### src/rtl/uart_rx_fifo.sv
// UART receiver with run-time frame configuration, 3-sample majority voting,
// per-word parity/framing/break flags and a first-word fall-through output FIFO.
module uart_rx_fifo #(
  parameter int unsigned FREQ_CLK   = 100_000_000,
  parameter int unsigned DATA_WDTH  = 8,
  parameter int unsigned FIFO_DEPTH = 4,
  parameter int unsigned DEF_BAUD   = 115200
) (
  input  logic                               CLKip,
  input  logic                               RSTi,
  input  logic                               RXi,
  input  logic                               CFG_WEi,
  input  logic [15:0]                        BAUD_DIVi,
  input  logic [1:0]                         PARITY_MODEi,
  input  logic                               STOP2i,
  input  logic                               READYi,
  output logic [DATA_WDTH-1:0]               DATAo,
  output logic                               VALIDo,
  output logic                               PERRo,
  output logic                               FERRo,
  output logic                               BRKo,
  output logic                               OVRo,
  output logic                               BUSYo,
  output logic [$clog2(FIFO_DEPTH+1)-1:0]    FIFO_CNTo
);
  localparam int unsigned DIV_W   = 16;
  localparam int unsigned WORD_W  = DATA_WDTH + 3;
  localparam int unsigned CNT_W   = $clog2(FIFO_DEPTH + 1);
  localparam int unsigned PTR_W   = $clog2(FIFO_DEPTH);
  localparam int unsigned BIT_W   = $clog2(DATA_WDTH);
  localparam int unsigned MIN_DIV = 4;
  localparam logic [DIV_W-1:0] DEF_DIV = DIV_W'(FREQ_CLK / DEF_BAUD);

  typedef enum logic [2:0] {IDLE, START, DATA, PARITY, STOP} state_t;

  state_t               state, state_n;
  logic                 rx_meta, rx_sync, rx_prev;
  logic [DIV_W-1:0]     div, half, bc, bc_n;
  logic [1:0]           par_mode;
  logic                 stop2;
  logic [BIT_W-1:0]     bit_idx, bit_idx_n;
  logic                 stop_idx, stop_idx_n;
  logic                 smp_a, smp_a_n, smp_b, smp_b_n;
  logic                 vote, decide, par_en;
  logic [DATA_WDTH-1:0] shreg, shreg_n;
  logic                 perr, perr_n, ferr, ferr_n, brk, brk_n;
  logic                 wr_req, wr_req_n;
  logic [WORD_W-1:0]    wr_word, wr_word_n;

  logic [WORD_W-1:0]    mem [FIFO_DEPTH];
  logic [PTR_W-1:0]     wr_ptr, rd_ptr, rd_ptr_n;
  logic [CNT_W-1:0]     cnt, cnt_n, remain;
  logic [WORD_W-1:0]    head, head_n;
  logic                 valid, ovr, busy, pop, full, do_wr;

  assign half   = div >> 1;
  assign decide = (bc == DIV_W'(half + DIV_W'(1)));
  assign vote   = (smp_a & smp_b) | (smp_a & rx_sync) | (smp_b & rx_sync);
  assign par_en = (par_mode == 2'b01) || (par_mode == 2'b10);

  // Receiver registers: synchroniser, configuration, frame FSM and accumulators.
  always_ff @(posedge CLKip) begin
    if (RSTi) begin
      rx_meta  <= 1'b1;
      rx_sync  <= 1'b1;
      rx_prev  <= 1'b1;
      div      <= DEF_DIV;
      par_mode <= 2'b00;
      stop2    <= 1'b0;
      state    <= IDLE;
      bc       <= '0;
      bit_idx  <= '0;
      stop_idx <= 1'b0;
      smp_a    <= 1'b1;
      smp_b    <= 1'b1;
      shreg    <= '0;
      perr     <= 1'b0;
      ferr     <= 1'b0;
      brk      <= 1'b0;
      wr_req   <= 1'b0;
      wr_word  <= '0;
      busy     <= 1'b0;
    end else begin
      rx_meta <= RXi;
      rx_sync <= rx_meta;
      rx_prev <= rx_sync;
      if (CFG_WEi && state == IDLE) begin
        div      <= (BAUD_DIVi < DIV_W'(MIN_DIV)) ? DIV_W'(MIN_DIV) : BAUD_DIVi;
        par_mode <= PARITY_MODEi;
        stop2    <= STOP2i;
      end
      state    <= state_n;
      bc       <= bc_n;
      bit_idx  <= bit_idx_n;
      stop_idx <= stop_idx_n;
      smp_a    <= smp_a_n;
      smp_b    <= smp_b_n;
      shreg    <= shreg_n;
      perr     <= perr_n;
      ferr     <= ferr_n;
      brk      <= brk_n;
      wr_req   <= wr_req_n;
      wr_word  <= wr_word_n;
      busy     <= (state_n != IDLE);
    end
  end

  // The start-detect cycle counts as bc 0, so the first START cycle is bc 1.
  always_comb begin
    state_n    = state;
    bc_n       = (bc == DIV_W'(div - DIV_W'(1))) ? '0 : DIV_W'(bc + DIV_W'(1));
    bit_idx_n  = bit_idx;
    stop_idx_n = stop_idx;
    smp_a_n    = (bc == DIV_W'(half - DIV_W'(1))) ? rx_sync : smp_a;
    smp_b_n    = (bc == half) ? rx_sync : smp_b;
    shreg_n    = shreg;
    perr_n     = perr;
    ferr_n     = ferr;
    brk_n      = brk;
    wr_req_n   = 1'b0;
    wr_word_n  = wr_word;
    case (state)
      IDLE: begin
        bc_n = '0;
        if (!rx_sync && rx_prev) begin
          state_n    = START;
          bc_n       = DIV_W'(1);
          bit_idx_n  = '0;
          stop_idx_n = 1'b0;
          perr_n     = 1'b0;
          ferr_n     = 1'b0;
          brk_n      = 1'b1;
        end
      end
      START: begin
        if (decide) state_n = vote ? IDLE : DATA;
      end
      DATA: begin
        if (decide) begin
          shreg_n = {vote, shreg[DATA_WDTH-1:1]};
          brk_n   = brk & ~vote;
          if (bit_idx == BIT_W'(DATA_WDTH - 1)) state_n = par_en ? PARITY : STOP;
          else bit_idx_n = BIT_W'(bit_idx + BIT_W'(1));
        end
      end
      PARITY: begin
        if (decide) begin
          brk_n   = brk & ~vote;
          perr_n  = (((^shreg) ^ vote) != (par_mode == 2'b10));
          state_n = STOP;
        end
      end
      STOP: begin
        if (decide) begin
          ferr_n = ferr | ~vote;
          if (!stop_idx) brk_n = brk & ~vote;
          if (!stop2 || stop_idx) begin
            state_n   = IDLE;
            wr_req_n  = 1'b1;
            wr_word_n = {brk_n, ferr_n, perr, shreg};
          end else begin
            stop_idx_n = 1'b1;
          end
        end
      end
      default: state_n = IDLE;
    endcase
  end

  // FIFO control; the head register is preloaded so the front word falls through.
  always_comb begin
    pop      = valid & READYi;
    full     = (cnt == CNT_W'(FIFO_DEPTH));
    do_wr    = wr_req & (~full | pop);
    rd_ptr_n = pop ? PTR_W'(rd_ptr + PTR_W'(1)) : rd_ptr;
    remain   = pop ? CNT_W'(cnt - CNT_W'(1)) : cnt;
    cnt_n    = do_wr ? CNT_W'(remain + CNT_W'(1)) : remain;
    head_n   = '0;
    if (remain == '0) head_n = do_wr ? wr_word : '0;
    else head_n = mem[rd_ptr_n];
  end

  always_ff @(posedge CLKip) begin
    if (RSTi) begin
      wr_ptr <= '0;
      rd_ptr <= '0;
      cnt    <= '0;
      head   <= '0;
      valid  <= 1'b0;
      ovr    <= 1'b0;
    end else begin
      if (do_wr) wr_ptr <= PTR_W'(wr_ptr + PTR_W'(1));
      rd_ptr <= rd_ptr_n;
      cnt    <= cnt_n;
      head   <= head_n;
      valid  <= (cnt_n != '0);
      ovr    <= wr_req & full & ~pop;
    end
  end

  always_ff @(posedge CLKip) begin
    if (do_wr) mem[wr_ptr] <= wr_word;
  end

  assign DATAo     = head[DATA_WDTH-1:0];
  assign PERRo     = head[DATA_WDTH];
  assign FERRo     = head[DATA_WDTH+1];
  assign BRKo      = head[DATA_WDTH+2];
  assign VALIDo    = valid;
  assign OVRo      = ovr;
  assign BUSYo     = busy;
  assign FIFO_CNTo = cnt;
endmodule

### config.mk
export PLATFORM = ihp-sg13g2
export DESIGN_NAME = uart_rx_fifo
export DESIGN_NICKNAME = d
export VERILOG_FILES = /design/src/rtl/uart_rx_fifo.sv
export SDC_FILE = /design/constraint.sdc
export NUM_CORES = 1
export LEC_CHECK = 0
export BUFFER_PORTS_ARGS = -buffer_cell sg13g2_buf_2
export CORE_ASPECT_RATIO = 1.2
export CORE_MARGIN = 22
export CORE_UTILIZATION = 55
export DETAILED_ROUTE_END_ITERATION = 12
export GPL_TIMING_DRIVEN = 0
export PLACE_DENSITY_LB_ADDON = 0.1
export REMOVE_ABC_BUFFERS = 1
export SKIP_LAST_GASP = 1
export SYNTH_ARGS = -nofsm -noshare
export SYNTH_HDL_FRONTEND = slang
export SYNTH_SLANG_ARGS = --single-unit
### constraint.sdc
create_clock -name CLKip -period 1.8 [get_ports CLKip]
set_input_delay 0.18 -clock CLKip [delete_from_list [all_inputs] [get_ports CLKip]]
set_output_delay 0.18 -clock CLKip [all_outputs]
set_load 0.05 [all_outputs]
# Word level (Yosys, flattened, before mapping)
# Memory sizes are Yosys's and may differ from the RTL's.
# Cells that the tools add are included.
[word_totals]
register_bits = 91
ram_bits = 44
in_bits = 24
wordCells = 137
n_memories = 1
[classes]
addsub = 9
n_lt_le_gt_ge = 1
n_eq_ne = 20
mux = 39
bitwise = 18
n_reduce_logical = 24
[memory_table]
columns = ["memory", "words", "word_bits", "read_ports", "rd_clocked_by_memory_dff", "wr", "line", "text"]
rows = [
  ["mem", 4, 11, 1, 0, 1, "50", "logic [WORD_W-1:0] mem [FIFO_DEPTH];"],
]
[ops]
columns = ["op", "count"]
rows = [
  ["$eq 16x16->1", 3],
  ["$mux 16", 3],
  ["$mux 3", 13],
  ["$mux 11", 2],
  ["$add 15x1->16 const B", 1],
  ["$add 16x1->16 const B", 1],
  ["$eq 16x15->1", 1],
  ["$lt 16x3->1 const B", 1],
  ["$sub 15x1->16 const B", 1],
  ["$sub 16x1->16 const B", 1],
  ["$pmux 3 s5", 1],
  ["$mux 1", 13],
  ["$reduce_and 4->1", 3],
  ["$ne 2x2->1 const B", 5],
  ["$eq 3x3->1 const B", 3],
  ["$reduce_and 3->1", 3],
  ["$reduce_bool 3->1", 3],
  ["$and 1x1->1", 8],
  ["$reduce_xor 8->1", 1],
  ["$add 3x1->3 const B", 2],
  ["$eq 3x2->1 const B", 2],
  ["$logic_not 3->1", 2],
  ["$pmux 1 s2", 3],
  ["$pmux 3 s2", 1],
  ["other kinds (19)", 34],
]

# Longest topological paths before layout
# Gate-level depths: netlist (run 1).
[logic_depth]
ltp_word = 8
ltp_mapped = 12
mapped_depth_nobuf = 8

# Worst setup path before layout (run 1)
# No wires, ideal clock.
[synth_timing]
path_type = "register -> register"
start = "reg div[5]"
end = "reg wr_word[1]"
arrival_ns = 1.569
slack_ns = 0.105
path_stages_with_launch = 12
period_less_slack_ns = 1.695
path_cell_list = "dfrbpq_1 > buf_4 > nand2_1 > nor3_1 > mux2_1 > a221oi_1 > nand3_1 > buf_4 > nor4_2 > buf_2 > nand2_1 > a21oi_1"
[synth_via]
elab_chain_cells = 3
[synth_rtl]
columns = ["item", "line", "text"]
rows = [
  ["start, declared", "38", "logic [DIV_W-1:0] div, half, bc, bc_n;"],
  ["start signal, assigned", "88", "div <= (BAUD_DIVi < DIV_W'(MIN_DIV)) ? DIV_W'(MIN_DIV) : BAUD_DIVi;"],
  ["$add 15x1->16", "57", "assign decide = (bc == DIV_W'(half + DIV_W'(1)));"],
  ["$eq 16x16->1", "57", ""],
  ["$reduce_and 3->1 (no source line)", "n/a", ""],
  ["end signal, assigned", "103", "wr_word <= wr_word_n;"],
  ["end, declared", "48", "logic [WORD_W-1:0] wr_word, wr_word_n;"],
]
# No other way between the ends.
# A chain may end at the register's enable or synchronous reset.

# Worst setup path in the final report (run 1)
[layout_timing]
start = "reg div[1]"
end = "reg bc[0]"
[layout_via]
elab_chain_cells = 4
[layout_rtl]
columns = ["item", "line", "text"]
rows = [
  ["$sub 16x1->16", "111", "bc_n = (bc == DIV_W'(div - DIV_W'(1))) ? '0 : DIV_W'(bc + DIV_W'(1));"],
  ["$eq 16x16->1", "111", ""],
  ["$mux 16", "111", ""],
  ["$mux 16", "122", "case (state)"],
  ["end signal, assigned", "93", "bc <= bc_n;"],
  ["end, declared", "38", ""],
]
# No other way between the ends.

==> results.md, run 1 <==
* Worst setup EP type: flip-flop
* HP Start: BAUD_DIVi[15]
* Pin count of the biggest net entering global routing at 17
* Die width at 190 um
* Violated checks: max-fanout violations, negative setup slack
* Final period util at 109%
* Count of cell types in the netlist at 33
* FF-to-FF Start: div[1]$_SDFFE_PP0P_
* Clk sinks at 135
* IO Port Bufs at 40
* Final instance area at 17900 um2
* Final WL at 28.8 mm
* Worst slew pin tran at 0.429 ns
* Post-synthesis compound-gate area fraction at 8.15%
* DRC Markers at 0
* R2r worst-path depth at 14
* Mux cell area share after synthesis at 10.2%
* Vias at 6706
* Max IR drop VDD at 4.60 mV
* Final setup violating endpoints at 42
* Max-fanout violation count at 1
* Antenna-violating nets left at 0
* Leakage at 581 nW
* Core area at 25300 um2
* R2r endpoint: bc[0]$_SDFF_PP0_
* Final non-filler cell total at 1109
* Vias in the first global route at 6360
* CTS tree: done
* Crit-path max FO at 8
* Area Growth Syn to Fin at 27.8%
* I/O Pins at 41
* Syn Area/Cell at 16.8 um2
* Gr usage total at 9.14%
* Share of layout cells above drive strength 1 at 16.5%
* MaxCap Viol Count at 0
* Yosys reg bits at 135
* Final hold vios at 0
* Fmax at 511 MHz
* Post-DP HPWL at 20.8 mm
* # H-tree levels at 5
* Initial core utilization at 55.4%
* Max-slew headroom at 82.9%
* Worst min-delay path class: in -> reg
* DR vias/cell at 6.05
* Root Driver: buf_8
* XOR/XNOR Fraction of Synth Area at 5.90%
* Final Max Tran Viols at 0
* Worst R2R Setup Slack at -0.16 ns
* Die area at 41500 um2
* Warnings, synthesis at 1
* Placed inst area at 15000 um2
* Placer Congestion at 0.539
* PnR worst setup slack at -0.157 ns
* Filler Cells Inserted at 1167
* Crit path kind: reg -> reg
* Wire per inst at 26.0 um
* Antenna Cells at 0
* Hold slack at 0.0170 ns
* Seq/Total Area, Yosys at 47.2%
* Clk Latency, worst-skew pair at 0.37 ns
* TritonCTS Buffers at 49
* Die Ht at 219 um
* Reg area at 6630 um2
* Data arrival, critical path at 2.20 ns
* CTS max path bufs at 3
* Layout net count at 1128
* Final setup skew at 0.0139 ns
* CP Data Required Time at 2.05 ns
* RSZ-0062 raised after global routing: yes
* Multi-input combinational cell area at 6770 um2
* Setup crit end: bc[0]$_SDFF_PP0_
* Simple-Gate Fraction of Synth Area at 22.4%
* Placed cells at 983
* Main combinational cell family by area after synthesis: simple AND/OR/NAND/NOR gates
* Grt ovf at 0
* First-pass iteration count of the detailed router at 4
* Initial drt markers at 403
* Status: finished, violations left
* Tap Cells at 0
* Crit path launch type: flip-flop
* Core Rows at 46
* Fin crit period at 1.96 ns
* Syn Inst Count at 832
* Crit. Startpoint: div[1]$_SDFFE_PP0P_
* Synthesized cell area at 14000 um2
* Antenna violations before repair at 0
* Primary FF master, synth: dfrbpq_1
* Power per cell area at 495 nW/um2
* First-pass GRT wire length at 43.8 mm
* Clk slew on worst S/H paths at 0.02 ns
-- critical path, stage by stage (launching register included) --
cell      delay, ns
dfrbpq_2       0.18
buf_4          0.10
buf_16         0.09
or3_1          0.18
buf_2          0.10
buf_8          0.08
nor4_2         0.15
xnor2_1        0.12
nand4_1        0.16
or4_1          0.25
nor4_2         0.09
or3_1          0.13
buf_8          0.10
buf_16         0.07
o21ai_1        0.05
-- registers in the layout (all words and copies together) (netlist names), 2 cells and up --
register / flops
mem: 44
rd_ptr: 2
wr_word: 11
bc: 16
par_mode: 2
div: 16
bit_idx: 3
head: 11
shreg: 8
FIFO_CNTo: 3
state: 3
wr_ptr: 2
-- Yosys cell counts (17+ instances only) --
| master | n | area share, % |
|---|---|---|
| xnor2_1 | 36 | 3.7 |
| nand2_1 | 87 | 4.5 |
| nand4_1 | 17 | 1.3 |
| nor2b_1 | 17 | 1.1 |
| a22oi_1 | 19 | 1.5 |
| o21ai_1 | 34 | 2.2 |
| xor2_1 | 21 | 2.2 |
| or2_1 | 18 | 1.2 |
| mux2_1 | 56 | 7.3 |
| nor2_1 | 70 | 3.6 |
| nor3_1 | 31 | 2.0 |
| nand2b_1 | 41 | 2.7 |
| a21oi_1 | 54 | 3.5 |
| dfrbpq_1 | 135 | 47 |
| buf_1 | 60 | 3.1 |
| inv_1 | 20 | 0.78 |
-- cells by family (layout without fill, tap and decap cells) --
family	after synthesis	count (layout)
compound gates	117	117
buf+inv	102	245
xor+xnor	57	57
mux	67	67
simple gates	353	353
flops	135	135
other cells	1	135
-- final cells by class --
cell class / count / area share [%]
Multi-Input combinational cell: 594 / 37.8
Timing Repair Buffer: 169 / 10.5
Clock inverter: 7 / 0.213
Clock buffer: 49 / 8.39
Inverter: 20 / 0.608
Sequential cell: 135 / 37.0
Tie cell: 135 / 5.47
-- worst min-delay path by stage --
stage,end,slack [ns],depth (start not counted)
finish,div[15]$_SDFFE_PP0P_,0.02,3
global route,div[0]$_SDFFE_PP0P_,-0.01,3
CTS,div[7]$_SDFFE_PP0P_,0.002,3
detailed placement,rx_sync$_SDFF_PP1_,0.28,1
global placement,mem[1][10]$_DFFE_PP_,0.27,2
floorplan,div[10]$_SDFFE_PP0P_,0.23,1
-- metrics by stage --
stage	util (%)	total power, W	setup WS [ns]	TNS (ns)
2_1_floorplan	-	0.00483	-0.264	-4.23
3_5_place_dp	59.5	0.00506	-0.856	-28.32
6_report	70.8	0.00886	-0.157	-4.29
5_1_grt	70.8	0.00913	-0.273	-9.36
3_3_place_gp	57.8	0.00502	-0.779	-29.25
4_1_cts	68.4	0.00887	-0.114	-1.96
-- power breakdown --
| group | switching [W] | total, W | internal, W |
|---|---|---|---|
| Sequential | 0.0000524 | 0.00423 | 0.00417 |
| Combinational | 0.000479 | 0.000892 | 0.000413 |
| Clock | 0.00110 | 0.00375 | 0.00264 |
-- metal layers --
| metal | wire (um) | share of wire [%] | vias to the layer above | track usage [%] |
|---|---|---|---|---|
| Metal4 | 2570 | 8.9 | 2 | 1.12 |
| Metal5 | 10 | 0.035 | - | 0 |
| Metal2 | 16500 | 57 | 3001 | 26.5 |
| Metal3 | 9740 | 34 | 314 | 10.9 |
| Metal1 | - | - | 3389 | - |
-- layout by cell type, fill, tap and decap left out, types with 16 or more instances in the layout --
cell      count
nor3_1       22
buf_1        73
xnor2_1      36
nor2b_1      16
dfrbpq_1    126
buf_16       20
a22oi_1      19
nor2_1       66
nand2b_1     41
o21ai_1      34
a21oi_1      45
xor2_1       21
mux2_1       56
tiehi       135
or2_1        18
nand4_1      17
buf_2        58
nand2_1      78
inv_1        27
buf_8        47
-- timing repair --
action	CTS	global route
setup buffers	32	31
endpoints found under the hold margin	10	3
hold buffers	10	3
pin swaps	26	44
resized for setup	65	59
setup endpoints to repair	52	56
Power figures use the tool's default switching activity.
==> inputs of run 2 (changes only) <==
--- a/config.mk
+++ b/config.mk
@@ -6,9 +6,8 @@
 export NUM_CORES = 1
 export LEC_CHECK = 0
 export BUFFER_PORTS_ARGS = -buffer_cell sg13g2_buf_2
-export CORE_ASPECT_RATIO = 1.2
-export CORE_MARGIN = 22
-export CORE_UTILIZATION = 55
+export CORE_MARGIN = 25
+export CORE_UTILIZATION = 60
 export DETAILED_ROUTE_END_ITERATION = 12
 export GPL_TIMING_DRIVEN = 0
 export PLACE_DENSITY_LB_ADDON = 0.1
==> constraint.sdc (replaced) <==
create_clock -name CLKip -period 2.4 [get_ports CLKip]
set_input_delay 0.24 -clock CLKip [delete_from_list [all_inputs] [get_ports CLKip]]
set_output_delay 0.24 -clock CLKip [all_outputs]
set_load 0.05 [all_outputs]
==> run 2 against run 1 <==
Against the previous run: highest routed layer unchanged; power fell by 26%; maximum frequency down 12%; sequential cell count did not move; core utilization grew 1.6 points; routed wire length down 5.3%; setup slack better by 0.33 ns; first-iteration DRC count increased by 17%; sequential power decreased by 25%; hold slack better by 0.027 ns; the run ends with max-fanout violations unresolved; clock power decreased by 25%; non-clock buffer count fell by 64.
==> results.md, run 2 (synthesis results as in run 1) <==
* Most frequent cells in the layout: dfrbpq_1 (135), tiehi (135), nand2_1 (86) (was tiehi (135), dfrbpq_1 (126), nand2_1 (78))
* Violated checks: max-fanout violations (was max-fanout violations, negative setup slack)
* Die width at 203 um (was 190 um)
* Post-layout util at 72.5% (was 70.8%)
* PnR worst setup slack at 0.176 ns (was -0.157 ns)
* Antenna violations before repair at 0 (unchanged)
* First-pass GRT wire length at 42.9 mm (was 43.8 mm)
* Clk sinks at 135 (unchanged)
* Critical path's most frequent cell: buf_2
* I/O Pins at 41 (unchanged)
* Top flop regs: mem (44), bc (16), div (16) (unchanged)
* Crit-path max FO at 8 (unchanged)
* Final instance area at 16700 um2 (was 17900 um2)
* Final Max Tran Viols at 0 (unchanged)
* Worst setup EP type: flip-flop (unchanged)
* Critical Path Max Stage Delay at 0.28 ns (was 0.25 ns)
* Antenna-violating nets left at 0 (unchanged)
* Antenna Cells at 0 (unchanged)
* Crit path launch type: flip-flop (unchanged)
* Grt ovf at 0 (unchanged)
* Wl on Metal2 at 14.2 mm (was 16.5 mm)
* Tap Cells at 0 (unchanged)
* CTS tree: done (unchanged)
* Core Rows at 40 (was 46)
* MaxCap Viol Count at 0 (unchanged)
* Area Growth Syn to Fin at 19.0% (was 27.8%)
* Root Driver: buf_8 (unchanged)
* Die Ht at 203 um (was 219 um)
* Worst min-delay path class: in -> reg (unchanged)
* Post-DP HPWL at 20.5 mm (was 20.8 mm)
* First-pass iteration count of the detailed router at 5 (was 4)
* Fin crit period at 2.22 ns (was 1.96 ns)
* Crit path max-delay family: simple AND/OR/NAND/NOR gates (unchanged)
* DR vias/cell at 5.99 (was 6.05)
* # H-tree levels at 5 (unchanged)
* IO Port Bufs at 40 (unchanged)
* Final setup violating endpoints at 0 (was 42)
* Leakage at 504 nW (was 581 nW)
* Largest reg by FF count: mem (unchanged)
* Initial drt markers at 472 (was 403)
* Placer Congestion at 0.527 (was 0.539)
* Status: finished, violations left (unchanged)
* CTS max path bufs at 3 (unchanged)
* Worst slew pin tran at 0.514 ns (was 0.429 ns)
* Power per cell area at 395 nW/um2 (was 495 nW/um2)
* Final WL at 27.3 mm (was 28.8 mm)
* Crit path kind: reg -> reg (unchanged)
* Dpl ws at -0.297 ns (was -0.856 ns)
* Core area at 23000 um2 (was 25300 um2)
* Metal3 wire len at 12.1 mm (was 9.74 mm)
* Wire per inst at 26.1 um (was 26.0 um)
* Data arrival, critical path at 2.44 ns (was 2.20 ns)
* Clk slew on worst S/H paths at 0.02 ns (about the same)
* Slowest CP cell: dfrbpq_1 (was or4_1)
* Worst Path Buf+Inv at 5 (was 6)
* Max-fanout violation count at 1 (unchanged)
* Max FFs per register at 44 (unchanged)
* Final TNS setup at 0 ns (was -4.29 ns)
* Routed Metal4 length at 909 um (was 2.57 mm)
* Hold slack at 0.0436 ns (was 0.0170 ns)
* CP Data Required Time at 2.62 ns (was 2.05 ns)
* DRC Markers at 0 (unchanged)
* TritonCTS Buffers at 49 (unchanged)
* Clk Latency, worst-skew pair at 0.37 ns (about the same)
* Initial core utilization at 60.9% (was 55.4%)
* Crit path cell chain: buf_2, nand3_1, buf_2, nor4_2, o21ai_1, a221oi_1, nand3_1, buf_4, buf_1, buf_2, or2_1, o21ai_1, nand4_1 (was buf_4, buf_16, or3_1, buf_2, buf_8, nor4_2, xnor2_1, nand4_1, or4_1, nor4_2, or3_1, buf_8, buf_16, o21ai_1)
* Max-slew headroom at 79.5% (was 82.9%)
* Vias at 6257 (was 6706)
* Max IR drop VDD at 5.60 mV (was 4.60 mV)
* Placed inst area at 15000 um2 (unchanged)
* Gr usage total at 8.85% (was 9.14%)
* Vias in the first global route at 6389 (was 6360)
* Final hold vios at 0 (unchanged)
* Share of layout cells above drive strength 1 at 10.0% (was 16.5%)
* Die area at 41100 um2 (was 41500 um2)
* Layout net count at 1064 (was 1128)
* Fmax at 450 MHz (was 511 MHz)
* Final setup skew at 0.0121 ns (was 0.0139 ns)
* Pin count of the biggest net entering global routing at 17 (unchanged)
* Final period util at 92.7% (was 109%)
[run 2: cell types whose count changed in the layout (fill, tap and decap cells not counted), sizes merged]
| cell | delta |
|---|---|
| buf | -51 |
| dlygate4sd3 | -13 |
[run 2: timing repair]
action,4_1_cts,5_1_grt
setup buffers,3,4
pin swaps,1,2
setup endpoints to repair,20,37
gates resized for setup,2,8
endpoints found under the hold margin,0,0
hold buffers,0,0
[run 2: cell type report]
class	instances	area [um2]
Clock buffer	49	1500
Clock inverter	7	38.1
Fill cell	1010	6330
Inverter	20	109
Multi-Input combinational cell	594	6570
Sequential cell	135	6610
Tie cell	135	980
Timing Repair Buffer	105	855
[run 2: worst reg2reg max path, delay by kind of cell, from the launching register on]
| family | cells | stage delay [ns] |
|---|---|---|
| simple gates | 5 | 0.74 |
| buf+inv | 5 | 0.66 |
| compound gates | 3 | 0.41 |
| flops | 1 | 0.28 |
[run 2: worst paths after layout]
path,from,end,slack (ns),cells after the start
max,div[1]$_SDFFE_PP0P_,BUSYo$_SDFF_PP0_,0.18,13
min,RXi,rx_meta$_SDFF_PP1_,0.04,2
max reg2reg,div[1]$_SDFFE_PP0P_,BUSYo$_SDFF_PP0_,0.18,13
min reg2reg,rx_meta$_SDFF_PP1_,rx_sync$_SDFF_PP1_,0.28,1
[run 2: per-layer routing]
metal   vias to the layer above  global-route usage [%]  part of all wire [%]
Metal5                        -                       0                  0.33
Metal1                     3236                       -                     -
Metal2                     2814                    21.8                    52
Metal3                      200                    14.3                    44
Metal4                        7                   0.148                   3.3
[run 2: power by group]
part / internal, W / switching [W] / total [W]
combinational: 0.000272 / 0.000356 / 0.000628
clock: 0.00198 / 0.000818 / 0.00280
sequential: 0.00313 / 0.0000384 / 0.00317
total: 0.00538 / 0.00121 / 0.00659
[run 2: through the flow]
stage | cells | power, W
5_1_grt | 1045 | 0.00678
2_1_floorplan | 884 | 0.00362
6_report | 1045 | 0.00659
3_3_place_gp | 924 | 0.00376
3_5_place_dp | 983 | 0.00380
4_1_cts | 1042 | 0.00660
==> inputs of run 3 (changes only) <==
--- a/config.mk
+++ b/config.mk
@@ -5,9 +5,10 @@
 export SDC_FILE = /design/constraint.sdc
 export NUM_CORES = 1
 export LEC_CHECK = 0
+export ABC_CLOCK_PERIOD_IN_PS = 2400
 export BUFFER_PORTS_ARGS = -buffer_cell sg13g2_buf_2
 export CORE_MARGIN = 25
-export CORE_UTILIZATION = 60
+export CORE_UTILIZATION = 32
 export DETAILED_ROUTE_END_ITERATION = 12
 export GPL_TIMING_DRIVEN = 0
 export PLACE_DENSITY_LB_ADDON = 0.1
==> run 3 against run 2 <==
Against the previous run: the run still ends with max-fanout violations unresolved; register-to-register slack is essentially flat; sequential share of layout area barely moved; die area increased by 63%; routed wire length grew 5.2%; via count is 4.3% lower; core utilization is 33 points lower; non-clock buffer count up 1; critical path depth is 2 lower; clock power barely moved; critical path type unchanged; critical endpoint is now bc[0]$_SDFF_PP0_.
==> results.md, run 3 (synthesis results as in run 1) <==
* Status: finished, violations left (unchanged)
* Violated checks: max-fanout violations (unchanged)
* Crit path max-delay family: simple AND/OR/NAND/NOR gates (unchanged)
* Die area at 67200 um2 (was 41100 um2)
* Max IR drop VDD at 6.45 mV (was 5.60 mV)
* Area Growth Syn to Fin at 19.1% (was 19.0%)
* Final hold vios at 0 (unchanged)
* Antenna violations before repair at 0 (unchanged)
* Worst min-delay path class: in -> reg (unchanged)
* Data arrival, critical path at 2.47 ns (was 2.44 ns)
* Top flop regs: mem (44), bc (16), div (16) (unchanged)
* R2r worst-path depth at 11 (was 13)
* Commonest non-fill, non-tap cell in the layout: tiehi
* Die width at 259 um (was 203 um)
* Vias at 5986 (was 6257)
* DR vias/cell at 5.72 (was 5.99)
* Hold path cells at 2 (unchanged)
* PnR worst setup slack at 0.164 ns (was 0.176 ns)
* Core Rows at 54 (was 40)
* Final period util at 93.2% (was 92.7%)
* Initial core utilization at 32.9% (was 60.9%)
* Leakage at 1690 nW (was 504 nW)
* Final TNS setup at 0 ns (unchanged)
* Clk slew on worst S/H paths at 0.03 ns (was 0.02 ns)
* Largest reg by FF count: mem (unchanged)
* Final setup violating endpoints at 0 (unchanged)
* Fmax at 447 MHz (was 450 MHz)
* Layout net count at 1065 (was 1064)
* Pin count of the biggest net entering global routing at 17 (unchanged)
* First-pass iteration count of the detailed router at 4 (was 5)
* HP Start: RXi (unchanged)
* Max-slew headroom at 75.1% (was 79.5%)
* Final instance area at 16700 um2 (about the same)
* Root Driver: buf_8 (unchanged)
* Core area at 42600 um2 (was 23000 um2)
* Clk sinks at 135 (unchanged)
* CTS max path bufs at 3 (unchanged)
* DRC Markers at 0 (unchanged)
* Power per cell area at 397 nW/um2 (was 395 nW/um2)
* Initial drt markers at 293 (was 472)
* Wire per inst at 27.4 um (was 26.1 um)
* Antenna-violating nets left at 0 (unchanged)
* # H-tree levels at 5 (unchanged)
* Max FFs per register at 44 (unchanged)
* Fin crit period at 2.24 ns (was 2.22 ns)
* Worst setup EP type: flip-flop (unchanged)
* R2r endpoint: bc[0]$_SDFF_PP0_ (was BUSYo$_SDFF_PP0_)
* First-pass GRT wire length at 44.3 mm (was 42.9 mm)
* Dpl ws at -0.341 ns (was -0.297 ns)
* Placer Congestion at 0.472 (was 0.527)
* Post-DP HPWL at 21.7 mm (was 20.5 mm)
* Vias in the first global route at 6376 (was 6389)
* Critical Path Max Stage Delay at 0.23 ns (was 0.28 ns)
* Share of layout cells above drive strength 1 at 9.85% (was 10.0%)
* Worst Hold Path EP: rx_meta$_SDFF_PP1_ (unchanged)
* Gr usage total at 5.67% (was 8.85%)
* Max-fanout violation count at 1 (unchanged)
* I/O Pins at 41 (unchanged)
* Placed inst area at 15000 um2 (unchanged)
* Worst R2R Setup Slack at 0.16 ns (was 0.18 ns)
* Crit. Startpoint: div[2]$_SDFFE_PP1P_ (was div[1]$_SDFFE_PP0P_)
* FF-to-FF Start: div[2]$_SDFFE_PP1P_ (was div[1]$_SDFFE_PP0P_)
* Antenna Cells at 0 (unchanged)
* MaxCap Viol Count at 0 (unchanged)
* Worst slew pin tran at 0.623 ns (was 0.514 ns)
* Final WL at 28.7 mm (was 27.3 mm)
* Most frequent cells in the layout: tiehi (135), dfrbpq_1 (134), nand2_1 (87) (was dfrbpq_1 (135), tiehi (135), nand2_1 (86))
* Slowest CP cell: or4_1 (was dfrbpq_1)
* Crit path launch type: flip-flop (unchanged)
* Final Max Tran Viols at 0 (unchanged)
* IO Port Bufs at 40 (unchanged)
* Grt ovf at 0 (unchanged)
* Crit path cell chain: buf_1, or3_1, buf_1, nor4_1, xnor2_1, nand4_1, or4_1, nor4_1, or3_1, buf_2, o21ai_1 (was buf_2, nand3_1, buf_2, nor4_2, o21ai_1, a221oi_1, nand3_1, buf_4, buf_1, buf_2, or2_1, o21ai_1, nand4_1)
* Tap Cells at 0 (unchanged)
* Clk Latency, worst-skew pair at 0.38 ns (was 0.37 ns)
* Filler Cells Inserted at 2731 (was 1010)
* CP Data Required Time at 2.64 ns (was 2.62 ns)
* Worst Path Buf+Inv at 3 (was 5)
* TritonCTS Buffers at 49 (unchanged)
* CTS tree: done (unchanged)
* Die Ht at 259 um (was 203 um)
* Crit-path max FO at 8 (unchanged)
* Crit path kind: reg -> reg (unchanged)
* Final setup skew at 0.0216 ns (was 0.0121 ns)
[run 3: cell count changes in the layout (fill, tap and decap cells not counted)]
cell / delta
buf_1: -1
buf_4: -1
dfrbpq_1: -1
dfrbpq_2: +1
dlygate4sd3_1: +3
nand2_1: +1
nand2_2: -1
nor3_1: +1
nor3_2: -1
[run 3: layer usage]
metal   vias up  part of all wire [%]  wire length (um)  GRT usage (%)
Metal1     3236                     -                 -              -
Metal2     2673                    50             14300           12.7
Metal3       77                    48             13900           10.1
Metal4        0                   1.7               490          0.101
Metal5        -                     0                 0              0
[run 3: worst max-delay path by stage]
| stage | end | slack (ns) | cells past startpoint |
|---|---|---|---|
| after floorplan | wr_word[10]$_SDFFE_PP0P_ | 0.34 | 8 |
| after global placement | wr_word[10]$_SDFFE_PP0P_ | -0.34 | 8 |
| after detailed placement | wr_word[10]$_SDFFE_PP0P_ | -0.34 | 12 |
| after CTS | wr_word[10]$_SDFFE_PP0P_ | 0.008 | 12 |
| after global routing | bc[0]$_SDFF_PP0_ | -0.00003 | 11 |
| final | bc[0]$_SDFF_PP0_ | 0.16 | 11 |
[run 3: layout make-up]
type | count | area [um2] | area share, %
clock inverters | 7 | 38.1 | 0.228
flip-flops and latches | 135 | 6620 | 39.6
multi-input cells | 594 | 6560 | 39.3
inverters | 20 | 109 | 0.652
repair buffers | 106 | 882 | 5.28
clock buffers | 49 | 1500 | 9.01
tie cells | 135 | 980 | 5.87
[run 3: through the flow]
step,total power [W],hold slack [ns],std cells,util (%)
floorplan,0.00362,0.262,884,-
global placement,0.00378,0.269,924,34.3
detailed placement,0.00381,0.269,983,35.3
CTS,0.00667,0.0135,1041,38.9
global route,0.00685,0.0282,1046,39.2
finish,0.00662,0.0448,1046,39.2
[run 3: timing repair]
| item | 4_1_cts | 5_1_grt |
|---|---|---|
| resized for setup | 3 | 7 |
| endpoints found under the hold margin | 0 | 3 |
| pin swaps | 2 | 3 |
| endpoints found under the setup margin | 27 | 42 |
| setup buffers | 2 | 3 |
| hold buffers | 0 | 3 |
[run 3: where the power goes]
group / internal (W) / switching (W)
registers: 0.00313 / 0.0000351
clock network: 0.00198 / 0.000848
logic: 0.000275 / 0.000352
